The PDK used here is IHP SG13G2 with a modified .lib file: the timing, capacitance and power values were changed, while the .lef, .gds and wire RC files are unchanged. All results below are for the modified .lib, and differ from what the original PDK gives.

### config.mk
export PLATFORM = ihp-sg13g2
export DESIGN_NAME = memaccess_top_flat
export DESIGN_NICKNAME = d
export VERILOG_FILES = /design/src/rtl/memaccess_if.sv /design/src/rtl/memaccess_top.sv /design/src/flat_wrapper.sv
export SDC_FILE = /design/constraint.sdc
export NUM_CORES = 1
export LEC_CHECK = 0
export ABC_AREA = 1
export BUFFER_PORTS_ARGS = -buffer_cell sg13g2_buf_2
export CAP_MARGIN = 15
export CORE_ASPECT_RATIO = 1.75
export CORE_MARGIN = 20
export CORE_UTILIZATION = 30
export DETAILED_ROUTE_END_ITERATION = 10
export LIB_FILES = /design/modified/sg13g2_stdcell_typ_1p20V_25C.lib
export SLEW_MARGIN = 40
export SYNTH_ARGS = -nofsm -noshare
export SYNTH_HDL_FRONTEND = slang
export SYNTH_SLANG_ARGS = --single-unit
### constraint.sdc
create_clock -name clk -period 1.3 [get_ports clk]
set_input_delay 0.26 -clock clk [delete_from_list [all_inputs] [get_ports clk]]
set_output_delay 0.26 -clock clk [all_outputs]
set_load 0.02 [all_outputs]
### src/rtl/memaccess_if.sv
// ---------------------------------------------------------------------------
// memaccess_if : execute / data-memory / writeback / forwarding bundle
// Rev 1.0
// ---------------------------------------------------------------------------
`default_nettype none

interface memaccess_if;
   logic        ma_vld;
   logic        ma_rdy;
   logic [31:0] ma_inst;
   logic [31:0] ma_dat;
   logic [31:0] ma_rd2;
   logic        dm_req;
   logic        dm_we;
   logic [31:0] dm_addr;
   logic [3:0]  dm_be;
   logic [31:0] dm_wdat;
   logic        dm_gnt;
   logic        dm_rvld;
   logic [31:0] dm_rdat;
   logic        wb_vld;
   logic [31:0] wb_inst;
   logic [31:0] wb_dat;
   logic        wb_err;
   logic        id_fwd_we;
   logic [4:0]  id_fwd_dst;
   logic [31:0] id_fwd_dat;

   // Stage side.
   modport master (
      input  ma_vld, ma_inst, ma_dat, ma_rd2, dm_gnt, dm_rvld, dm_rdat,
      output ma_rdy, dm_req, dm_we, dm_addr, dm_be, dm_wdat,
      output wb_vld, wb_inst, wb_dat, wb_err, id_fwd_we, id_fwd_dst, id_fwd_dat
   );

   // Execute, memory and writeback/decode side.
   modport slave (
      output ma_vld, ma_inst, ma_dat, ma_rd2, dm_gnt, dm_rvld, dm_rdat,
      input  ma_rdy, dm_req, dm_we, dm_addr, dm_be, dm_wdat,
      input  wb_vld, wb_inst, wb_dat, wb_err, id_fwd_we, id_fwd_dst, id_fwd_dat
   );
endinterface

`default_nettype wire

### src/rtl/memaccess_top.sv
// ---------------------------------------------------------------------------
// memaccess_top : etcpu memory-access stage (load/store over req/gnt/rvld)
// Rev 1.0
// ---------------------------------------------------------------------------
`default_nettype none

module memaccess_top (
   input  wire         clk,
   input  wire         rst_n,
   memaccess_if.master bus
);

   localparam logic [6:0] OP_LOAD   = 7'b0000011;
   localparam logic [6:0] OP_STORE  = 7'b0100011;
   localparam logic [6:0] OP_BRANCH = 7'b1100011;

   typedef enum logic [1:0] {
      S_IDLE = 2'd0,
      S_REQ  = 2'd1,
      S_WAIT = 2'd2
   } state_t;

   state_t      state_q, state_d;
   logic [31:0] inst_q, inst_d;
   logic [31:0] addr_q, addr_d;
   logic        we_q, we_d;
   logic [3:0]  be_q, be_d;
   logic [31:0] wdat_q, wdat_d;
   logic        wb_vld_q, wb_vld_d;
   logic [31:0] wb_inst_q, wb_inst_d;
   logic [31:0] wb_dat_q, wb_dat_d;
   logic        wb_err_q, wb_err_d;

   logic [6:0]  w_op;
   logic [2:0]  w_f3;
   logic [1:0]  w_off;
   logic        w_is_ls;
   logic        w_misal;
   logic [3:0]  w_be;
   logic [31:0] w_wdat;
   logic [31:0] w_shift;
   logic [31:0] w_load_dat;

   assign w_op    = bus.ma_inst[6:0];
   assign w_f3    = bus.ma_inst[14:12];
   assign w_off   = bus.ma_dat[1:0];
   assign w_is_ls = (w_op == OP_LOAD) || (w_op == OP_STORE);

   // Access size comes from funct3[1:0]: byte, half, word.
   always_comb begin
      w_misal = 1'b0;
      w_be    = 4'b1111;
      w_wdat  = bus.ma_rd2;
      case (w_f3[1:0])
         2'b00: begin
            w_be   = 4'b0001 << w_off;
            w_wdat = {4{bus.ma_rd2[7:0]}};
         end
         2'b01: begin
            w_misal = w_off[0];
            w_be    = 4'b0011 << w_off;
            w_wdat  = {2{bus.ma_rd2[15:0]}};
         end
         default: w_misal = (w_off != 2'b00);
      endcase
   end

   // Lane-align the returned word, then extend per funct3[2] (1 = unsigned).
   assign w_shift = bus.dm_rdat >> {addr_q[1:0], 3'b000};

   always_comb begin
      case (inst_q[13:12])
         2'b00:   w_load_dat = {{24{~inst_q[14] & w_shift[7]}}, w_shift[7:0]};
         2'b01:   w_load_dat = {{16{~inst_q[14] & w_shift[15]}}, w_shift[15:0]};
         default: w_load_dat = w_shift;
      endcase
   end

   always_comb begin
      state_d   = state_q;
      inst_d    = inst_q;
      addr_d    = addr_q;
      we_d      = we_q;
      be_d      = be_q;
      wdat_d    = wdat_q;
      wb_vld_d  = 1'b0;
      wb_inst_d = wb_inst_q;
      wb_dat_d  = wb_dat_q;
      wb_err_d  = wb_err_q;
      case (state_q)
         S_IDLE: begin
            if (bus.ma_vld) begin
               if (w_is_ls && !w_misal) begin
                  state_d = S_REQ;
                  inst_d  = bus.ma_inst;
                  addr_d  = bus.ma_dat;
                  we_d    = (w_op == OP_STORE);
                  be_d    = w_be;
                  wdat_d  = w_wdat;
               end else begin
                  wb_vld_d  = 1'b1;
                  wb_inst_d = bus.ma_inst;
                  wb_dat_d  = w_is_ls ? 32'd0 : bus.ma_dat;
                  wb_err_d  = w_is_ls;
               end
            end
         end
         S_REQ: begin
            if (bus.dm_gnt) begin
               if (we_q) begin
                  state_d   = S_IDLE;
                  wb_vld_d  = 1'b1;
                  wb_inst_d = inst_q;
                  wb_dat_d  = addr_q;
                  wb_err_d  = 1'b0;
               end else begin
                  state_d = S_WAIT;
               end
            end
         end
         S_WAIT: begin
            if (bus.dm_rvld) begin
               state_d   = S_IDLE;
               wb_vld_d  = 1'b1;
               wb_inst_d = inst_q;
               wb_dat_d  = w_load_dat;
               wb_err_d  = 1'b0;
            end
         end
         default: state_d = S_IDLE;
      endcase
   end

   always_ff @(posedge clk or negedge rst_n) begin
      if (!rst_n) begin
         state_q   <= S_IDLE;
         inst_q    <= '0;
         addr_q    <= '0;
         we_q      <= 1'b0;
         be_q      <= '0;
         wdat_q    <= '0;
         wb_vld_q  <= 1'b0;
         wb_inst_q <= '0;
         wb_dat_q  <= '0;
         wb_err_q  <= 1'b0;
      end else begin
         state_q   <= state_d;
         inst_q    <= inst_d;
         addr_q    <= addr_d;
         we_q      <= we_d;
         be_q      <= be_d;
         wdat_q    <= wdat_d;
         wb_vld_q  <= wb_vld_d;
         wb_inst_q <= wb_inst_d;
         wb_dat_q  <= wb_dat_d;
         wb_err_q  <= wb_err_d;
      end
   end

   assign bus.ma_rdy     = (state_q == S_IDLE);
   assign bus.dm_req     = (state_q == S_REQ);
   assign bus.dm_we      = we_q;
   assign bus.dm_addr    = {addr_q[31:2], 2'b00};
   assign bus.dm_be      = be_q;
   assign bus.dm_wdat    = wdat_q;
   assign bus.wb_vld     = wb_vld_q;
   assign bus.wb_inst    = wb_inst_q;
   assign bus.wb_dat     = wb_dat_q;
   assign bus.wb_err     = wb_err_q;
   assign bus.id_fwd_we  = wb_vld_q && (wb_inst_q[6:0] != OP_STORE) &&
                           (wb_inst_q[6:0] != OP_BRANCH) && !wb_err_q &&
                           (wb_inst_q[11:7] != 5'd0);
   assign bus.id_fwd_dst = wb_inst_q[11:7];
   assign bus.id_fwd_dat = wb_dat_q;

endmodule

`default_nettype wire

### src/flat_wrapper.sv
// flat-port wrapper written by rule: the top's interface ports become plain ports
module memaccess_top_flat 
  (clk, rst_n, bus_ma_vld, bus_ma_inst, bus_ma_dat, bus_ma_rd2, bus_dm_gnt, bus_dm_rvld, bus_dm_rdat, bus_ma_rdy, bus_dm_req, bus_dm_we, bus_dm_addr, bus_dm_be, bus_dm_wdat, bus_wb_vld, bus_wb_inst, bus_wb_dat, bus_wb_err, bus_id_fwd_we, bus_id_fwd_dst, bus_id_fwd_dat);
  memaccess_if bus_i ();
  input  wire clk;
  input  wire rst_n;
  input wire logic [$bits(bus_i.ma_vld)-1:0] bus_ma_vld;
  input wire logic [$bits(bus_i.ma_inst)-1:0] bus_ma_inst;
  input wire logic [$bits(bus_i.ma_dat)-1:0] bus_ma_dat;
  input wire logic [$bits(bus_i.ma_rd2)-1:0] bus_ma_rd2;
  input wire logic [$bits(bus_i.dm_gnt)-1:0] bus_dm_gnt;
  input wire logic [$bits(bus_i.dm_rvld)-1:0] bus_dm_rvld;
  input wire logic [$bits(bus_i.dm_rdat)-1:0] bus_dm_rdat;
  output wire logic [$bits(bus_i.ma_rdy)-1:0] bus_ma_rdy;
  output wire logic [$bits(bus_i.dm_req)-1:0] bus_dm_req;
  output wire logic [$bits(bus_i.dm_we)-1:0] bus_dm_we;
  output wire logic [$bits(bus_i.dm_addr)-1:0] bus_dm_addr;
  output wire logic [$bits(bus_i.dm_be)-1:0] bus_dm_be;
  output wire logic [$bits(bus_i.dm_wdat)-1:0] bus_dm_wdat;
  output wire logic [$bits(bus_i.wb_vld)-1:0] bus_wb_vld;
  output wire logic [$bits(bus_i.wb_inst)-1:0] bus_wb_inst;
  output wire logic [$bits(bus_i.wb_dat)-1:0] bus_wb_dat;
  output wire logic [$bits(bus_i.wb_err)-1:0] bus_wb_err;
  output wire logic [$bits(bus_i.id_fwd_we)-1:0] bus_id_fwd_we;
  output wire logic [$bits(bus_i.id_fwd_dst)-1:0] bus_id_fwd_dst;
  output wire logic [$bits(bus_i.id_fwd_dat)-1:0] bus_id_fwd_dat;
  assign bus_i.ma_vld = bus_ma_vld;
  assign bus_i.ma_inst = bus_ma_inst;
  assign bus_i.ma_dat = bus_ma_dat;
  assign bus_i.ma_rd2 = bus_ma_rd2;
  assign bus_i.dm_gnt = bus_dm_gnt;
  assign bus_i.dm_rvld = bus_dm_rvld;
  assign bus_i.dm_rdat = bus_dm_rdat;
  assign bus_ma_rdy = bus_i.ma_rdy;
  assign bus_dm_req = bus_i.dm_req;
  assign bus_dm_we = bus_i.dm_we;
  assign bus_dm_addr = bus_i.dm_addr;
  assign bus_dm_be = bus_i.dm_be;
  assign bus_dm_wdat = bus_i.dm_wdat;
  assign bus_wb_vld = bus_i.wb_vld;
  assign bus_wb_inst = bus_i.wb_inst;
  assign bus_wb_dat = bus_i.wb_dat;
  assign bus_wb_err = bus_i.wb_err;
  assign bus_id_fwd_we = bus_i.id_fwd_we;
  assign bus_id_fwd_dst = bus_i.id_fwd_dst;
  assign bus_id_fwd_dat = bus_i.id_fwd_dat;
  memaccess_top u_core (.clk(clk), .rst_n(rst_n), .bus(bus_i));
endmodule
### ihp-sg13g2_excerpts/config.mk
# Some lines of ihp-sg13g2/config.mk
# A value set with ?= is a default, which the design's own settings replace.
export DONT_USE_CELLS += \
sg13g2_lgcp_1 \
sg13g2_sighold \
sg13g2_slgcp_1 \
sg13g2_dfrbp_2
export IO_PLACER_V ?= Metal2
export IO_PLACER_H ?= Metal3
export CORE_MARGIN ?= 17.5
export PLACE_DENSITY ?= 0.65
export MIN_ROUTING_LAYER    ?= Metal2
export MAX_ROUTING_LAYER    ?= Metal5
### ihp-sg13g2_excerpts/tech.lef
# Some lines of ihp-sg13g2/lef/sg13g2_tech.lef
LAYER Metal1
  TYPE ROUTING ;
  DIRECTION HORIZONTAL ;
  PITCH 0.42 ;
  WIDTH 0.16 ;
END Metal1
LAYER Metal2
  TYPE ROUTING ;
  DIRECTION VERTICAL ;
  PITCH 0.48 ;
  WIDTH 0.20 ;
END Metal2
LAYER Metal3
  TYPE ROUTING ;
  DIRECTION HORIZONTAL ;
  PITCH 0.42 ;
  WIDTH 0.20 ;
END Metal3
LAYER Metal4
  TYPE ROUTING ;
  DIRECTION VERTICAL ;
  PITCH 0.48 ;
  WIDTH 0.20 ;
END Metal4
LAYER Metal5
  TYPE ROUTING ;
  DIRECTION HORIZONTAL ;
  PITCH 0.42 ;
  WIDTH 0.20 ;
END Metal5
# Some lines of ihp-sg13g2/lef/sg13g2_stdcell.lef
SITE CoreSite
  CLASS CORE ;
  SIZE 0.48 BY 3.78 ;
END CoreSite
### ihp-sg13g2_excerpts/setRC.tcl
# Some lines of ihp-sg13g2/setRC.tcl
# kohm/um and pF/um, for estimates until the routed wires are extracted.
set_layer_rc -layer Metal2 -resistance 2.53519E-03 -capacitance 1.69121E-04
set_layer_rc -layer Metal3 -resistance 1.54329E-03 -capacitance 1.82832E-04
set_layer_rc -layer Metal4 -resistance 6.31424E-04 -capacitance 1.66454E-04
set_layer_rc -layer Metal5 -resistance 6.84051E-04 -capacitance 8.57431E-05
set_wire_rc -signal -resistance 2.07259E-03 -capacitance 1.73072E-04
set_wire_rc -clock -resistance 2.48603E-03 -capacitance 1.44812E-04
### ihp-sg13g2_excerpts/modified/cells.lib
/* modified .lib (not the original values) */
/* Excerpt of the modified library that the flow read. Cells: for some kinds of gate, the type with
   the most total area after synthesis (run 1). It also covers part of the worst setup path after
   layout (run 1). Some of that path's arcs have their delay table, with only the index points near
   the path's slews and loads. The other tables are samples, cut to their first index points.
   Everything else is left out. */
/* /design/modified/sg13g2_stdcell_typ_1p20V_25C.lib (modified) */
library (sg13g2_stdcell_typ_1p20V_25C) {
  delay_model : table_lookup;
  capacitive_load_unit (1,pf);
  leakage_power_unit : "1pW";
  time_unit : "1ns";
  voltage_unit : "1V";
  nom_voltage : 1.2;
  power_lut_template (POWER_7x7ds1) {
    variable_1 : input_transition_time;
    variable_2 : total_output_net_capacitance;
  }
  lu_table_template (TIMING_DELAY_7x7ds1) {
    variable_1 : input_net_transition;
    variable_2 : total_output_net_capacitance;
  }
  power_lut_template (passive_POWER_7x1ds1) {
    variable_1 : input_transition_time;
  }
  cell (sg13g2_a21oi_2) {
    area : 14.5152;
    cell_leakage_power : 279.314;
    pin (Y) {
      direction : "output";
      function : "!((A1*A2)+B1)";
      timing () {
        related_pin : "A1";
        timing_sense : negative_unate;
        timing_type : combinational;
        cell_rise (TIMING_DELAY_7x7ds1) {
          index_1 ("0.0186, 0.0966, 0.174");
          index_2 ("0.001, 0.0468, 0.078");
          values ( \
            "0.0759868, 0.317766, 0.478824", \
            "0.11979, 0.37539, 0.537266", \
            "0.142826, 0.423677, 0.58759" \
          );
        }
      }
      internal_power () {
        related_pin : "B1";
        rise_power (POWER_7x7ds1) {
          index_1 ("0.0186, 0.0966");
          index_2 ("0.001, 0.0468, 0.078");
          values ( \
            "0.0042719, 0.00525467, 0.00517457", \
            "0.00425869, 0.00482959, 0.00477868" \
          );
        }
      }
    }
    pin (A1) {
      direction : "input";
      capacitance : 0.00511548;
    }
    pin (A2) {
      direction : "input";
      capacitance : 0.00535065;
    }
    pin (B1) {
      direction : "input";
      capacitance : 0.0049633;
    }
  }
  cell (sg13g2_and2_1) {
    area : 9.072;
    cell_leakage_power : 161.004;
    pin (X) {
      direction : "output";
      function : "(A*B)";
      timing () {
        related_pin : "A";
        timing_sense : positive_unate;
        timing_type : combinational;
        cell_rise (TIMING_DELAY_7x7ds1) {
          index_1 ("0.0186, 0.0966, 0.174");
          index_2 ("0.001, 0.0234, 0.039");
          values ( \
            "0.0775681, 0.158046, 0.209178", \
            "0.11523, 0.196847, 0.24789", \
            "0.139945, 0.222528, 0.273836" \
          );
        }
      }
    }
    pin (A) {
      direction : "input";
      capacitance : 0.00244086;
    }
    pin (B) {
      direction : "input";
      capacitance : 0.00243468;
    }
  }
  cell (sg13g2_buf_1) {
    area : 7.2576;
    pin (X) {
      direction : "output";
      function : "A";
      timing () {
        related_pin : "A";
        timing_sense : positive_unate;
        timing_type : combinational;
        cell_rise (TIMING_DELAY_7x7ds1) {
          index_1 ("0.0186, 0.0966, 0.174");
          index_2 ("0.001, 0.0234");
          values ( \
            "0.0487069, 0.113009", \
            "0.0813148, 0.146243", \
            "0.101712, 0.167363" \
          );
        }
      }
    }
    pin (A) {
      direction : "input";
      capacitance : 0.00196915;
    }
  }
  cell (sg13g2_buf_8) {
    area : 23.5872;
    cell_leakage_power : 865.863;
    pin (X) {
      direction : "output";
      function : "A";
      timing () {
        related_pin : "A";
        timing_sense : positive_unate;
        timing_type : combinational;
        cell_rise (TIMING_DELAY_7x7ds1) {
          index_1 ("0.0186, 0.0966");
          index_2 ("0.001, 0.1872, 0.312");
          values ( \
            "0.054753, 0.126137, 0.169126", \
            "0.0918049, 0.164341, 0.207185" \
          );
        }
      }
    }
    pin (A) {
      direction : "input";
      capacitance : 0.00745223;
    }
  }
  cell (sg13g2_dfrbpq_1) {
    area : 48.9888;
    cell_leakage_power : 796.405;
    pin (Q) {
      direction : "output";
      function : "IQ";
    }
    pin (CLK) {
      direction : "input";
      capacitance : 0.00204956;
      internal_power () {
        rise_power (passive_POWER_7x1ds1) {
          index_1 ("0.0186, 0.0966");
          values ( \
            "0.0145818, 0.0140719" \
          );
        }
      }
    }
    pin (D) {
      direction : "input";
      capacitance : 0.00105052;
    }
    pin (RESET_B) {
      direction : "input";
      capacitance : 0.00376413;
    }
    ff (IQ,IQN) {
      clear : "RESET_B'";
      clocked_on : "CLK";
      next_state : "D";
    }
  }
  cell (sg13g2_dfrbpq_2) {
    area : 50.8032;
    pin (Q) {
      direction : "output";
      function : "IQ";
      timing () {
        related_pin : "CLK";
        timing_sense : non_unate;
        timing_type : rising_edge;
        cell_fall (TIMING_DELAY_7x7ds1) {
          index_1 ("0.0186, 0.0966, 0.174");
          index_2 ("0.001, 0.0468");
          values ( \
            "0.195151, 0.268128", \
            "0.239116, 0.312009", \
            "0.268735, 0.341621" \
          );
        }
      }
    }
    pin (CLK) {
      direction : "input";
      capacitance : 0.0020565;
    }
    pin (D) {
      direction : "input";
      capacitance : 0.00105323;
    }
    pin (RESET_B) {
      direction : "input";
      capacitance : 0.00379673;
    }
    ff (IQ,IQN) {
      clear : "RESET_B'";
      clocked_on : "CLK";
      next_state : "D";
    }
  }
  cell (sg13g2_inv_1) {
    area : 5.4432;
    cell_leakage_power : 76.2339;
    pin (Y) {
      direction : "output";
      function : "!(A)";
    }
    pin (A) {
      direction : "input";
      capacitance : 0.00215059;
    }
  }
  cell (sg13g2_inv_4) {
    area : 10.8864;
    pin (Y) {
      direction : "output";
      function : "!(A)";
      timing () {
        related_pin : "A";
        timing_sense : negative_unate;
        timing_type : combinational;
        cell_rise (TIMING_DELAY_7x7ds1) {
          index_1 ("0.0186, 0.0966, 0.174");
          index_2 ("0.001, 0.0936, 0.156");
          values ( \
            "0.0292425, 0.147717, 0.223678", \
            "0.0543655, 0.221942, 0.300843", \
            "0.0664491, 0.280595, 0.368979" \
          );
        }
      }
    }
    pin (A) {
      direction : "input";
      capacitance : 0.00841583;
    }
  }
  cell (sg13g2_nand2_1) {
    area : 7.2576;
    cell_leakage_power : 101.557;
    pin (Y) {
      direction : "output";
      function : "!(A*B)";
      timing () {
        related_pin : "A";
        timing_sense : negative_unate;
        timing_type : combinational;
        cell_rise (TIMING_DELAY_7x7ds1) {
          index_1 ("0.0186, 0.0966, 0.174");
          index_2 ("0.001, 0.0234, 0.039");
          values ( \
            "0.0402109, 0.153743, 0.23027", \
            "0.0773589, 0.229238, 0.308495", \
            "0.0958974, 0.289055, 0.377778" \
          );
        }
      }
    }
    pin (A) {
      direction : "input";
      capacitance : 0.00207787;
    }
    pin (B) {
      direction : "input";
      capacitance : 0.00214425;
    }
  }
  cell (sg13g2_nor2_1) {
    area : 7.2576;
    cell_leakage_power : 113.605;
    pin (Y) {
      direction : "output";
      function : "!(A+B)";
      timing () {
        related_pin : "B";
        timing_sense : negative_unate;
        timing_type : combinational;
        cell_fall (TIMING_DELAY_7x7ds1) {
          index_1 ("0.0186, 0.0966, 0.174");
          index_2 ("0.001, 0.0234");
          values ( \
            "0.0276428, 0.0929132", \
            "0.0544276, 0.150924", \
            "0.0687249, 0.194238" \
          );
        }
      }
      internal_power () {
        related_pin : "B";
        rise_power (POWER_7x7ds1) {
          index_1 ("0.0186, 0.0966");
          index_2 ("0.001, 0.0234");
          values ( \
            "0.00182498, 0.00216632", \
            "0.00175682, 0.00195938" \
          );
        }
      }
    }
    pin (A) {
      direction : "input";
      capacitance : 0.00215888;
    }
    pin (B) {
      direction : "input";
      capacitance : 0.00207253;
    }
  }
  cell (sg13g2_nor3_2) {
    area : 16.3296;
    pin (Y) {
      direction : "output";
      function : "!(A+B+C)";
      timing () {
        related_pin : "C";
        timing_sense : negative_unate;
        timing_type : combinational;
        cell_fall (TIMING_DELAY_7x7ds1) {
          index_1 ("0.0186, 0.0966, 0.174");
          index_2 ("0.001, 0.0468, 0.078");
          values ( \
            "0.0276139, 0.0945489, 0.138111", \
            "0.054672, 0.153041, 0.20019", \
            "0.0685322, 0.196808, 0.252146" \
          );
        }
      }
    }
    pin (A) {
      direction : "input";
      capacitance : 0.00408938;
    }
    pin (B) {
      direction : "input";
      capacitance : 0.00408378;
    }
    pin (C) {
      direction : "input";
      capacitance : 0.00395601;
    }
  }
  cell (sg13g2_o21ai_1) {
    area : 9.072;
    cell_leakage_power : 203.89;
    pin (Y) {
      direction : "output";
      function : "!((A1+A2)*B1)";
      timing () {
        related_pin : "A1";
        timing_sense : negative_unate;
        timing_type : combinational;
        cell_rise (TIMING_DELAY_7x7ds1) {
          index_1 ("0.0186, 0.0966");
          index_2 ("0.001, 0.0234, 0.039");
          values ( \
            "0.0989254, 0.330968, 0.489856", \
            "0.141115, 0.378927, 0.538235" \
          );
        }
      }
    }
    pin (A1) {
      direction : "input";
      capacitance : 0.00296696;
    }
    pin (A2) {
      direction : "input";
      capacitance : 0.00293973;
    }
    pin (B1) {
      direction : "input";
      capacitance : 0.00282447;
    }
  }
  cell (sg13g2_tielo) {
    area : 7.2576;
    cell_leakage_power : 113.961;
    pin (L_LO) {
      direction : "output";
      function : "0";
    }
  }
}
Results with the modified .lib:
---- Cells and area after synthesis (run 1), for the excerpt's cell types ----
cells by type
  cell                           number  total area (um^2)
  dfrbpq_1                       169     8,279.1
  nor2_1                         350     2,540.2
  a21oi_2                        63      914.5
  buf_8                          33      778.4
  inv_1                          129     702.2
  nand2_1                        87      631.4
  buf_1                          77      558.8
  o21ai_1                        35      317.5
  and2_1                         11      99.8
  nor3_2                         5       81.6
  inv_4                          2       21.8
  tielo                          1       7.3
  types not in the excerpt (16)  308     3,100.5
  all cells                      1,270   18,033.1

---- Slew, load and delay along the final worst setup path (run 1) ----
Extracted parasitics: loads include the wires, and delays are computed at the effective capacitance, not at the whole load.
launch
  kind .................................... reg2reg
  launch clock arrival .................... 0.2728 ns
arcs
  cell      pins      transitions   input wire delay (ns)  slew at the input (ns)  fanout  output load (pF)  arc delay (ns)
  dfrbpq_2  CLK to Q  rise to fall  0.0000                 0.0191                  4       0.0203            0.2261
  inv_4     A to Y    fall to rise  0.0002                 0.0512                  2       0.0151            0.0609
  nor3_2    C to Y    rise to fall  0.0001                 0.0486                  2       0.0086            0.0511
  nor2_2    B to Y    fall to rise  0.0000                 0.0488                  2       0.0097            0.0850
  buf_1     A to X    rise to rise  0.0001                 0.0758                  1       0.0063            0.0879
  nor2b_2   B_N to Y  rise to rise  0.0001                 0.0357                  1       0.0088            0.1385
  nor2b_2   B_N to Y  rise to rise  0.0002                 0.0725                  2       0.0139            0.1801
  buf_8     A to X    rise to rise  0.0001                 0.0946                  4       0.0424            0.1064
  buf_2     A to X    rise to rise  0.0019                 0.0356                  5       0.0207            0.0925
  buf_1     A to X    rise to rise  0.0002                 0.0512                  3       0.0119            0.0936
  nor2_1    B to Y    rise to fall  0.0001                 0.0560                  1       0.0029            0.0475
  inv_1     A to Y    fall to rise  0.0000                 0.0344                  1       0.0067            0.0736
  nor2b_2   B_N to Y  rise to rise  0.0001                 0.0645                  1       0.0048            0.1413
at the end point
  data arrival time ....................... 1.6603 ns
  data required time ...................... 1.4372 ns
  setup slack ............................. -0.2232 ns

Results with the modified .lib:
==> summary.txt, run 1 <==
Final layout
  – Fin nets: 1,941
  – Layout area overhead: 53.1%
  – Antenna Cells: 0
  – Fillers: 3,421
  – Commonest cells after routing, fill and taps aside: buf_2 (370), nor2_1 (220), dfrbpq_1 (165)
  – Most common cell after layout, fill and taps aside: buf_2
  – Layout cell share with drive strength beyond 1: 50.5%
  – Finished layout cell area: 27,600 µm²

Detailed routing
  – WL/cell: 29.1 µm
  – Via density: 5.41
  – Drt drc: 0
  – DR iter-0 viols: 533
  – Final ANT Viol Nets: 0
  – DRT Metal2 WL: 28.5 mm
  – Metal3 routed WL: 22.9 mm
  – DRT Wirelength: 52.9 mm
  – Vias: 9,811
  – Metal4 routed WL: 1.49 mm
  – TritonRoute pass-1 iters: 4

Yosys
  – Seq/Total Area, Yosys: 45.9%
  – Syn Area/Cell: 14.2 µm²
  – Mapped cell area: 18,000 µm²
  – Post-Syn Instances: 1,270
  – Synth warn: 1
  – Synth Register Bits: 169
  – Synth unique cells: 28

STA
  – Worst Tran Pin Value: 0.265 ns
  – RSZ-0062 raised after global routing: true
  – Final Setup Violations: 112
  – Final Hold Violating Endpoints: 0
  – Final clock skew: 0.0133 ns
  – Pins over their fanout limit: 1
  – Peak Freq: 0.657 GHz
  – Tcrit/Tclk final: 117%
  – Setup ws final: -0.223 ns
  – Max Slew Vio Count: 0
  – Relative slew slack: 89.4%
  – Tmin final: 1.52 ns

Pwr
  – Maximum VDD drop: 12.7 mV
  – P_leak: 4170 nW
  – PD cells: 705 nW/µm²
  – Pwr Total: 19.5 mW

Min path
  – Tightest Hold Check Type: in -> reg

Clock network
  – Root Driver: buf_16
  – CTS H-tree lvls: 5
  – Max clock buf depth: 3
  – CTS tree: built
  – CTS buffer count: 49
  – Later-pin clock latency in the skew report: 0.29 ns
  – Cts hold-fix bufs: 0
  – Clock sink count: 169
  – Clock-pin slew on the worst setup and hold paths: 0.02 ns

Setup path
  – Type of the worst setup path: reg -> reg
  – Critical Path RT: 1.44 ns
  – Critical Path AT: 1.66 ns
  – Worst r2r src: u_core.state_q[1]
  – Startpoint types: flop
  – Crit path to: u_core.bus.id_fwd_dat[23]
  – R2r worst-path depth: 12
  – Crit end category: flop
  – Critical path fanouts, max: 5
  – Reg-to-reg endpoint: u_core.bus.id_fwd_dat[23]
  – Reg2reg setup slack: -0.22 ns
  – Crit. Startpoint: u_core.state_q[1]

Floorplan
  – Die area: 82,100 µm²
  – Height of the die: 364 µm
  – Placeable Area: 59,400 µm²
  – Top Ports: 308
  – Die span in x: 225 µm
  – Num rows: 85
  – Tap cells: 0
  – Starting Density: 30.4%

Global route
  – Vias in the first global route: 10,100
  – Largest net degree at the start of global routing: 17
  – Antenna violations before repair: 0
  – First-pass GRT wire length: 75.0 mm
  – GRT Resource Usage Total: 8.23%
  – GRT overflow: 0

Placed design
  – Placed instance area: 21,000 µm²
  – Placer Congestion: 0.560
  – Port Buf Inserts: 305
  – Hpwl dp: 40.4 mm

Run
  – Max_cap viols: 0

Outcome
  – Status: finished with violations
  – Failing checks: max-fanout violations, negative setup slack
[power by group]
part	internal [mW]	switching (mW)	total, mW
logic	0.981	1.35	2.34
clock network	4.76	1.85	6.62
registers	10.2	0.281	10.5
total	16.0	3.49	19.5
[layer usage]
| layer | global-route usage, % | up-vias | share of wire, % |
|---|---|---|---|
| Metal1 | - | 5105 | - |
| Metal2 | 20.7 | 4501 | 54 |
| Metal3 | 12.8 | 205 | 43 |
| Metal4 | 0.213 | 0 | 2.8 |
| Metal5 | 0 | - | 0 |
[state kept, by name (all words and copies together) (netlist names)]
register and flops:
u_core.bus.id_fwd_dat 32, u_core.bus.wb_inst 32, u_core.inst_q 32, u_core.bus.wb_err 1, u_core.addr_q 32, u_core.bus.wb_vld 1, u_core.bus.dm_we 1, u_core.bus.dm_be 4
u_core.state_q 2, u_core.bus.dm_wdat 32
[how the worst min path moves through the flow]
stage | startpoint | end | slack [ns] | cells after the start
2_1_floorplan | u_core.inst_q[2] | u_core.inst_q[2] | 0.32 | 2
3_3_place_gp | u_core.inst_q[3] | u_core.inst_q[3] | 0.33 | 2
3_5_place_dp | u_core.inst_q[6] | u_core.inst_q[6] | 0.34 | 2
4_1_cts | bus_ma_dat[8] | u_core.addr_q[8] | 0.15 | 3
5_1_grt | bus_ma_dat[10] | u_core.addr_q[10] | 0.12 | 3
6_report | bus_ma_dat[10] | u_core.addr_q[10] | 0.20 | 3
[kinds of logic after synthesis]
kind of cell,Yosys count,share of synthesized area [%]
flip-flops,169,45.9
AND/OR/NAND/NOR,623,27.8
buffers and inverters,284,14.5
other,1,0.0402
AO/OA/AOI/OAI,193,11.7
[stage by stage]
| step | std cells | utilization (%) | hold slack (ns) | setup slack [ns] | setup TNS (ns) |
|---|---|---|---|---|---|
| after detailed placement | 1688 | 35.4 | 0.335 | -0.614 | -73.96 |
| after CTS | 1795 | 44.6 | 0.153 | -0.194 | -12.67 |
| after floorplan | 1271 | - | 0.316 | 0.0131 | 0 |
| after global placement | 1688 | 35.4 | 0.334 | -0.513 | -66.70 |
| after global routing | 1815 | 46.5 | 0.125 | -0.316 | -21.80 |
| final | 1815 | 46.5 | 0.196 | -0.223 | -11.47 |
[layout make-up]
type / count / area [µm²] / area share, %
Clock buffer: 49 / 2220 / 8.05
Clock inverter: 9 / 49.0 / 0.177
Inverter: 138 / 846 / 3.06
Multi-Input combinational cell: 816 / 8170 / 29.6
Sequential cell: 169 / 8290 / 30.0
Tie cell: 2 / 14.5 / 0.0526
Timing Repair Buffer: 632 / 8030 / 29.1
[repair_timing]
item | in CTS | in global routing
pin swaps | 53 | 56
resized for setup | 377 | 160
setup buffers | 52 | 32
setup endpoints to repair | 166 | 168
endpoints found under the hold margin | 0 | 0
[synth_stat cells (all sizes together)]
| library cell | instances | area share [%] |
|---|---|---|
| a21oi | 151 | 9.5 |
| a22oi | 7 | 0.42 |
| and2 | 11 | 0.55 |
| buf | 146 | 10 |
| dfrbpq | 169 | 46 |
| inv | 138 | 4.5 |
| nand2 | 121 | 5.6 |
| nand2b | 5 | 0.25 |
| nand3 | 9 | 0.45 |
| nand4 | 1 | 0.060 |
| nor2 | 375 | 16 |
| nor2b | 32 | 1.7 |
| nor3 | 67 | 3.6 |
| nor4 | 2 | 0.12 |
| o21ai | 35 | 1.8 |
| tielo | 1 | 0.040 |
[critical path, stage by stage, from the launching register on]
cell      delay, ns
dfrbpq_2       0.23
inv_4          0.06
nor3_2         0.05
nor2_2         0.08
buf_1          0.09
nor2b_2        0.14
nor2b_2        0.18
buf_8          0.11
buf_2          0.09
buf_1          0.09
nor2_1         0.05
inv_1          0.07
nor2b_2        0.14
Note: power is estimated with default switching activity, not from simulation.
==> run 2, diff against run 1 <==
==> constraint.sdc (replaced) <==
create_clock -name clk -period 1.3 [get_ports clk]
set_input_delay 0.26 -clock clk [delete_from_list [all_inputs] [get_ports clk]]
set_output_delay 0.26 -clock clk [all_outputs]
set_load 0.01 [all_outputs]
Results with the modified .lib:
==> summary.txt, run 2 (same netlist as run 1, synthesis figures left out) <==
Detailed routing
  – DR iter-0 viols: 633 (+19%)
  – DRT Metal2 WL: 29.8 mm (+4.7%)
  – Metal3 routed WL: 23.3 mm (+1.6%)
  – WL/cell: 29.5 µm (+1.2%)
  – Via density: 5.45 (+0.89%)
  – Drt drc: 0 (unchanged)
  – TritonRoute pass-1 iters: 5 (+1)
  – Vias: 10,100 (+3.2%)
  – DRT Wirelength: 54.7 mm (+3.5%)
  – Final ANT Viol Nets: 0 (unchanged)
  – Metal4 routed WL: 1.62 mm (+8.9%)

Setup path
  – CP dominant cell by count: buf_16
  – CP max-delay cell: nor3_2
  – Critical Path AT: 1.63 ns (-0.03 ns)
  – CP bufs+invs: 8 (+2)
  – Crit end category: flop
  – Type of the worst setup path: in -> reg
  – Critical path fanouts, max: 8 (+3)
  – Crit path largest cell delay: 0.15 ns (-0.08 ns)
  – Crit path max-delay family: buffers and inverters
  – Critical Path RT: 1.42 ns (-0.02 ns)
  – Startpoint types: primary input
  – Cell breakdown of the critical path: buf_2 -> nor2_2 -> inv_2 -> nor3_2 -> nand2_2 -> buf_1 -> nor3_2 -> buf_8 -> buf_16 -> buf_16 -> buf_16 -> buf_16 -> nor2_2 -> a21oi_2

Outcome
  – Failing checks: max-fanout violations, negative setup slack
  – Status: finished with violations

STA
  – Setup ws final: -0.214 ns (+0.00892 ns)
  – Worst Tran Pin Value: 0.233 ns (-0.0323 ns)
  – Relative slew slack: 90.7% (+1.3 points)
  – Tcrit/Tclk final: 116% (-0.69 points)
  – Final Setup Violations: 167 (+49%)
  – RSZ-0062 raised after global routing: true
  – Final Hold Violating Endpoints: 0 (unchanged)
  – Tmin final: 1.51 ns (-0.00892 ns)
  – Pins over their fanout limit: 1 (unchanged)
  – Max Slew Vio Count: 0 (unchanged)
  – Peak Freq: 0.660 GHz (+0.59%)
  – Final clock skew: 0.0101 ns (-0.00320 ns)
  – Setup TNS: -21.87 ns (-10.39 ns)

Final layout
  – Most common cell after layout, fill and taps aside: buf_2
  – Layout area overhead: 63.3%
  – Storage cell area: 8290 µm² (about the same)
  – Layout cell share with drive strength beyond 1: 55.5% (+5.0 points)
  – Antenna Cells: 0 (unchanged)
  – Fillers: 3,353 (-2.0%)
  – Area of the multi-input gates: 8440 µm² (+3.4%)
  – Commonest cells after routing, fill and taps aside: buf_2 (375), nor2_2 (203), nor2_1 (172)
  – Finished layout cell area: 29,400 µm² (+6.6%)
  – Fin nets: 1,982 (+2.1%)
  – Share of the core filled with cells: 49.6% (+3.1 points)

Clock network
  – CTS tree: built
  – CTS buffer count: 49 (unchanged)
  – Clock sink count: 169 (unchanged)
  – Cts hold-fix bufs: 0 (unchanged)
  – Clock-pin slew on the worst setup and hold paths: 0.02 ns (about the same)
  – Max clock buf depth: 3 (unchanged)
  – Later-pin clock latency in the skew report: 0.28 ns (about the same)
  – CTS H-tree lvls: 5 (unchanged)
  – Root Driver: buf_16

Placed design
  – Worst setup slack after placement: -0.543 ns (+0.0710 ns)
  – Hpwl dp: 41.1 mm (+1.8%)
  – Port Buf Inserts: 305 (unchanged)
  – Placer Congestion: 0.569 (+1.6%)
  – Placed instance area: 21,200 µm² (+0.72%)

Global route
  – GRT Resource Usage Total: 8.38% (+0.15 points)
  – Largest net degree at the start of global routing: 17 (unchanged)
  – First-pass GRT wire length: 76.4 mm (+1.9%)
  – Antenna violations before repair: 0 (unchanged)
  – GRT overflow: 0 (unchanged)
  – Vias in the first global route: 10,200 (+1.3%)

Floorplan
  – Top Ports: 308 (unchanged)
  – Placeable Area: 59,400 µm² (unchanged)
  – Die span in x: 225 µm (unchanged)
  – Tap cells: 0 (unchanged)
  – Starting Density: 30.4% (unchanged)
  – Num rows: 85 (unchanged)
  – Height of the die: 364 µm (unchanged)
  – Die area: 82,100 µm² (unchanged)

Pwr
  – Pwr Total: 19.4 mW (-0.19%)
  – P_leak: 4000 nW (-4.2%)
  – PD cells: 660 nW/µm² (-6.4%)
  – Maximum VDD drop: 19.7 mV (+55%)

Min path
  – Tightest Hold Check Type: in -> reg

Run
  – Max_cap viols: 0 (unchanged)
-- run 2: changes by cell type in the layout (fill, tap and decap cells not counted), moves of 4 or more --
cell     change
buf_8       +11
buf_2        +5
inv_2        +8
nor2_2      +48
buf_4        -8
a21oi_1     -16
a21oi_2     +16
buf_16      +29
nor2_1      -48
buf_1        +4
inv_1        -8
-- run 2: cell type report --
type / count / share of cell area [%]
clock inverters: 9 / 0.166
multi-input cells: 816 / 28.7
flip-flops and latches: 169 / 28.1
repair buffers: 673 / 32.5
tie cells: 2 / 0.0493
clock buffers: 49 / 7.55
inverters: 138 / 2.95
-- run 2: worst reg2reg max path, stage by stage (launching register included) --
cell      delay (ns)
dfrbpq_2        0.27
inv_8           0.06
nor2_2          0.16
inv_8           0.08
nand2_2         0.10
buf_8           0.11
buf_1           0.10
buf_16          0.09
buf_1           0.06
nor2_2          0.04
a21oi_2         0.14
a21oi_2         0.14
-- run 2: routing by layer --
metal	up-vias	GRT usage [%]	share of wire, %
Metal3	254	12.9	43
Metal2	4667	21.5	54
Metal5	-	0	0.033
Metal1	5195	-	-
Metal4	6	0.0426	3.0
-- run 2: report_power, final --
| part | switching (mW) | total [mW] | internal (mW) |
|---|---|---|---|
| clock | 1.90 | 6.67 | 4.77 |
| sequential | 0.283 | 10.5 | 10.2 |
| combinational | 1.17 | 2.25 | 1.08 |
| total | 3.35 | 19.4 | 16.1 |
-- run 2: path summary, 6_finish.rpt --
path	start	endpoint	slack, ns	depth (start not counted)
worst max-delay path	bus_ma_inst[2]	u_core.bus.dm_wdat[27]	-0.21	14
worst min-delay path	bus_ma_dat[3]	u_core.addr_q[3]	0.19	3
worst max register to register	u_core.state_q[0]	u_core.bus.wb_inst[19]	-0.20	11
worst min register to register	u_core.inst_q[6]	u_core.inst_q[6]	0.36	2
max in group asynchronous	rst_n	u_core.bus.wb_inst[16]	0.53	4
min in group asynchronous	rst_n	u_core.bus.dm_wdat[20]	0.23	1
-- run 2: what timing repair did --
action | CTS | global route
gates cloned | 0 | 0
setup buffers | 67 | 49
gates resized for setup | 436 | 274
endpoints found under the setup margin | 167 | 169
pin swaps | 69 | 58
-- run 2: through the flow --
step	hold WS [ns]	instances
3_3_place_gp	0.342	1703
5_1_grt	0.149	1856
2_1_floorplan	0.316	1271
6_report	0.195	1856
4_1_cts	0.150	1822
3_5_place_dp	0.348	1703
==> run 3, diff against run 2 <==
--- a/config.mk
+++ b/config.mk
@@ -13,6 +13,7 @@
 export CORE_UTILIZATION = 30
 export DETAILED_ROUTE_END_ITERATION = 10
 export LIB_FILES = /design/modified/sg13g2_stdcell_typ_1p20V_25C.lib
+export RECOVER_POWER = 100
 export SLEW_MARGIN = 40
 export SYNTH_ARGS = -nofsm -noshare
 export SYNTH_HDL_FRONTEND = slang
Results with the modified .lib:
==> summary.txt, run 3 (same netlist as run 1, synthesis figures left out) <==
Detailed routing
  – Vias: 10,200 (+0.52%)
  – Metal4 routed WL: 1.76 mm (+8.6%)
  – Final ANT Viol Nets: 0 (unchanged)
  – TritonRoute pass-1 iters: 5 (unchanged)
  – Drt drc: 0 (unchanged)
  – WL/cell: 29.4 µm (-0.23%)
  – DRT Wirelength: 54.6 mm (-0.23%)
  – DR iter-0 viols: 574 (-9.3%)
  – DRT Metal2 WL: 29.5 mm (-0.91%)
  – Via density: 5.48 (+0.52%)
  – Metal3 routed WL: 23.3 mm (about the same)

Floorplan
  – Top Ports: 308 (unchanged)
  – Placeable Area: 59,400 µm² (unchanged)
  – Die span in x: 225 µm (unchanged)
  – Tap cells: 0 (unchanged)
  – Num rows: 85 (unchanged)
  – Height of the die: 364 µm (unchanged)
  – Starting Density: 30.4% (unchanged)
  – Die area: 82,100 µm² (unchanged)

Global route
  – GRT Resource Usage Total: 8.38% (unchanged)
  – Antenna violations before repair: 0 (unchanged)
  – Vias in the first global route: 10,200 (unchanged)
  – GRT overflow: 0 (unchanged)
  – Largest net degree at the start of global routing: 17 (unchanged)
  – First-pass GRT wire length: 76.4 mm (unchanged)

Outcome
  – Failing checks: max-fanout violations, negative setup slack
  – Status: finished with violations

Setup path
  – Crit end category: flop
  – Startpoint types: primary input
  – R2r worst-path depth: 11 (unchanged)
  – CP max-delay cell: nor3_2
  – Critical Path RT: 1.41 ns (about the same)
  – CP bufs+invs: 8 (unchanged)
  – Critical path fanouts, max: 7 (-1)
  – Reg-to-reg endpoint: u_core.bus.wb_inst[19]
  – CP dominant cell by count: buf_16
  – Type of the worst setup path: in -> reg
  – Crit path max-delay family: buffers and inverters
  – Cell breakdown of the critical path: buf_2 -> nor2_2 -> inv_2 -> nor3_2 -> nand2_1 -> buf_1 -> nor3_2 -> buf_8 -> buf_16 -> buf_16 -> buf_16 -> buf_16 -> nor2_2 -> a21oi_2
  – Crit path largest cell delay: 0.15 ns (about the same)
  – Reg2reg setup slack: -0.20 ns (about the same)
  – Critical Path AT: 1.65 ns (+0.02 ns)
  – Worst r2r src: u_core.state_q[0]

STA
  – Tcrit/Tclk final: 118% (+2.0 points)
  – Peak Freq: 0.649 GHz (-1.7%)
  – Max Slew Vio Count: 0 (unchanged)
  – Final Hold Violating Endpoints: 0 (unchanged)
  – Setup ws final: -0.240 ns (-0.0259 ns)
  – Final clock skew: 0.0109 ns (+0.000800 ns)
  – Relative slew slack: 89.5% (-1.2 points)
  – Hold WS: 0.197 ns (+0.00269 ns)
  – RSZ-0062 raised after global routing: true
  – Final Setup Violations: 168 (+0.60%)
  – Tmin final: 1.54 ns (+0.0259 ns)
  – Pins over their fanout limit: 1 (unchanged)
  – Worst Tran Pin Value: 0.262 ns (+0.0296 ns)

Min path
  – Tightest Hold Check Type: in -> reg
  – Hold Path Origin: bus_ma_dat[3]
  – Hold path cells: 3 (unchanged)
  – Hold path endpoint: u_core.addr_q[3]

Placed design
  – Placer Congestion: 0.569 (unchanged)
  – Placed instance area: 21,200 µm² (unchanged)
  – Worst setup slack after placement: -0.543 ns (unchanged)
  – Port Buf Inserts: 305 (unchanged)
  – Hpwl dp: 41.1 mm (unchanged)

Clock network
  – Clock sink count: 169 (unchanged)
  – Root Driver: buf_16
  – Max clock buf depth: 3 (unchanged)
  – Clock-pin slew on the worst setup and hold paths: 0.02 ns (about the same)
  – CTS H-tree lvls: 5 (unchanged)
  – Later-pin clock latency in the skew report: 0.28 ns (about the same)
  – Cts hold-fix bufs: 0 (unchanged)
  – CTS buffer count: 49 (unchanged)
  – CTS tree: built

Final layout
  – Fin nets: 1,982 (unchanged)
  – Commonest cells after routing, fill and taps aside: buf_1 (348), nor2_2 (203), buf_2 (186)
  – Antenna Cells: 0 (unchanged)
  – Layout cell share with drive strength beyond 1: 45.3% (-10 points)
  – Most common cell after layout, fill and taps aside: buf_1
  – Layout area overhead: 61.4%
  – Finished layout cell area: 29,100 µm² (-1.2%)

Run
  – Max_cap viols: 0 (unchanged)

Pwr
  – Pwr Total: 19.3 mW (-0.68%)
  – PD cells: 663 nW/µm² (+0.51%)
  – Maximum VDD drop: 19.6 mV (-0.42%)
  – P_leak: 3990 nW (-0.11%)
run 3: through the flow:
stage | TNS, ns | std cells | utilization (%)
2_1_floorplan | 0 | 1271 | -
3_3_place_gp | -62.55 | 1703 | 35.7
3_5_place_dp | -68.65 | 1703 | 35.7
4_1_cts | -11.86 | 1822 | 46.3
5_1_grt | -34.43 | 1856 | 49.0
6_report | -23.99 | 1856 | 49.0
run 3: report_power, final:
part	internal, mW	switching [mW]
registers	10.2	0.276
logic	0.966	1.17
clock network	4.77	1.89
run 3: how the worst max path moves through the flow:
stage	to	startpoint	cells after the start
4_1_cts	u_core.bus.wb_inst[0]	u_core.state_q[0]	10
5_1_grt	u_core.bus.wb_inst[19]	u_core.state_q[0]	11
2_1_floorplan	u_core.bus.dm_wdat[26]	bus_ma_inst[2]	10
3_5_place_dp	u_core.bus.dm_wdat[27]	bus_ma_inst[6]	12
3_3_place_gp	u_core.inst_q[12]	bus_ma_inst[6]	11
6_report	u_core.bus.dm_wdat[14]	bus_ma_inst[2]	14
run 3: tightest hold or removal path, stage by stage:
cell	delay [ns]
buf_2	0.07
nand2_2	0.06
o21ai_1	0.05
run 3: repair_timing:
action                                  4_1_cts  5_1_grt
setup buffers                                67       49
pin swaps                                    69       58
endpoints found under the setup margin      167      169
gates resized for setup                     436      274
run 3: layer usage:
| layer | part of all wire (%) | track usage [%] | vias to the layer above |
|---|---|---|---|
| Metal2 | 54 | 21.5 | 4723 |
| Metal4 | 3.2 | 0.0426 | 2 |
| Metal1 | - | - | 5193 |
| Metal3 | 43 | 12.9 | 257 |
| Metal5 | 0.0092 | 0 | - |
run 3: cell type report:
class                           instances  area (µm²)
Clock buffer                           49        2220
Clock inverter                          9        49.0
Fill cell                            3472       30300
Inverter                              138         867
Multi-Input combinational cell        816        8440
Sequential cell                       169        8290
Tie cell                                2        14.5
Timing Repair Buffer                  673        9220
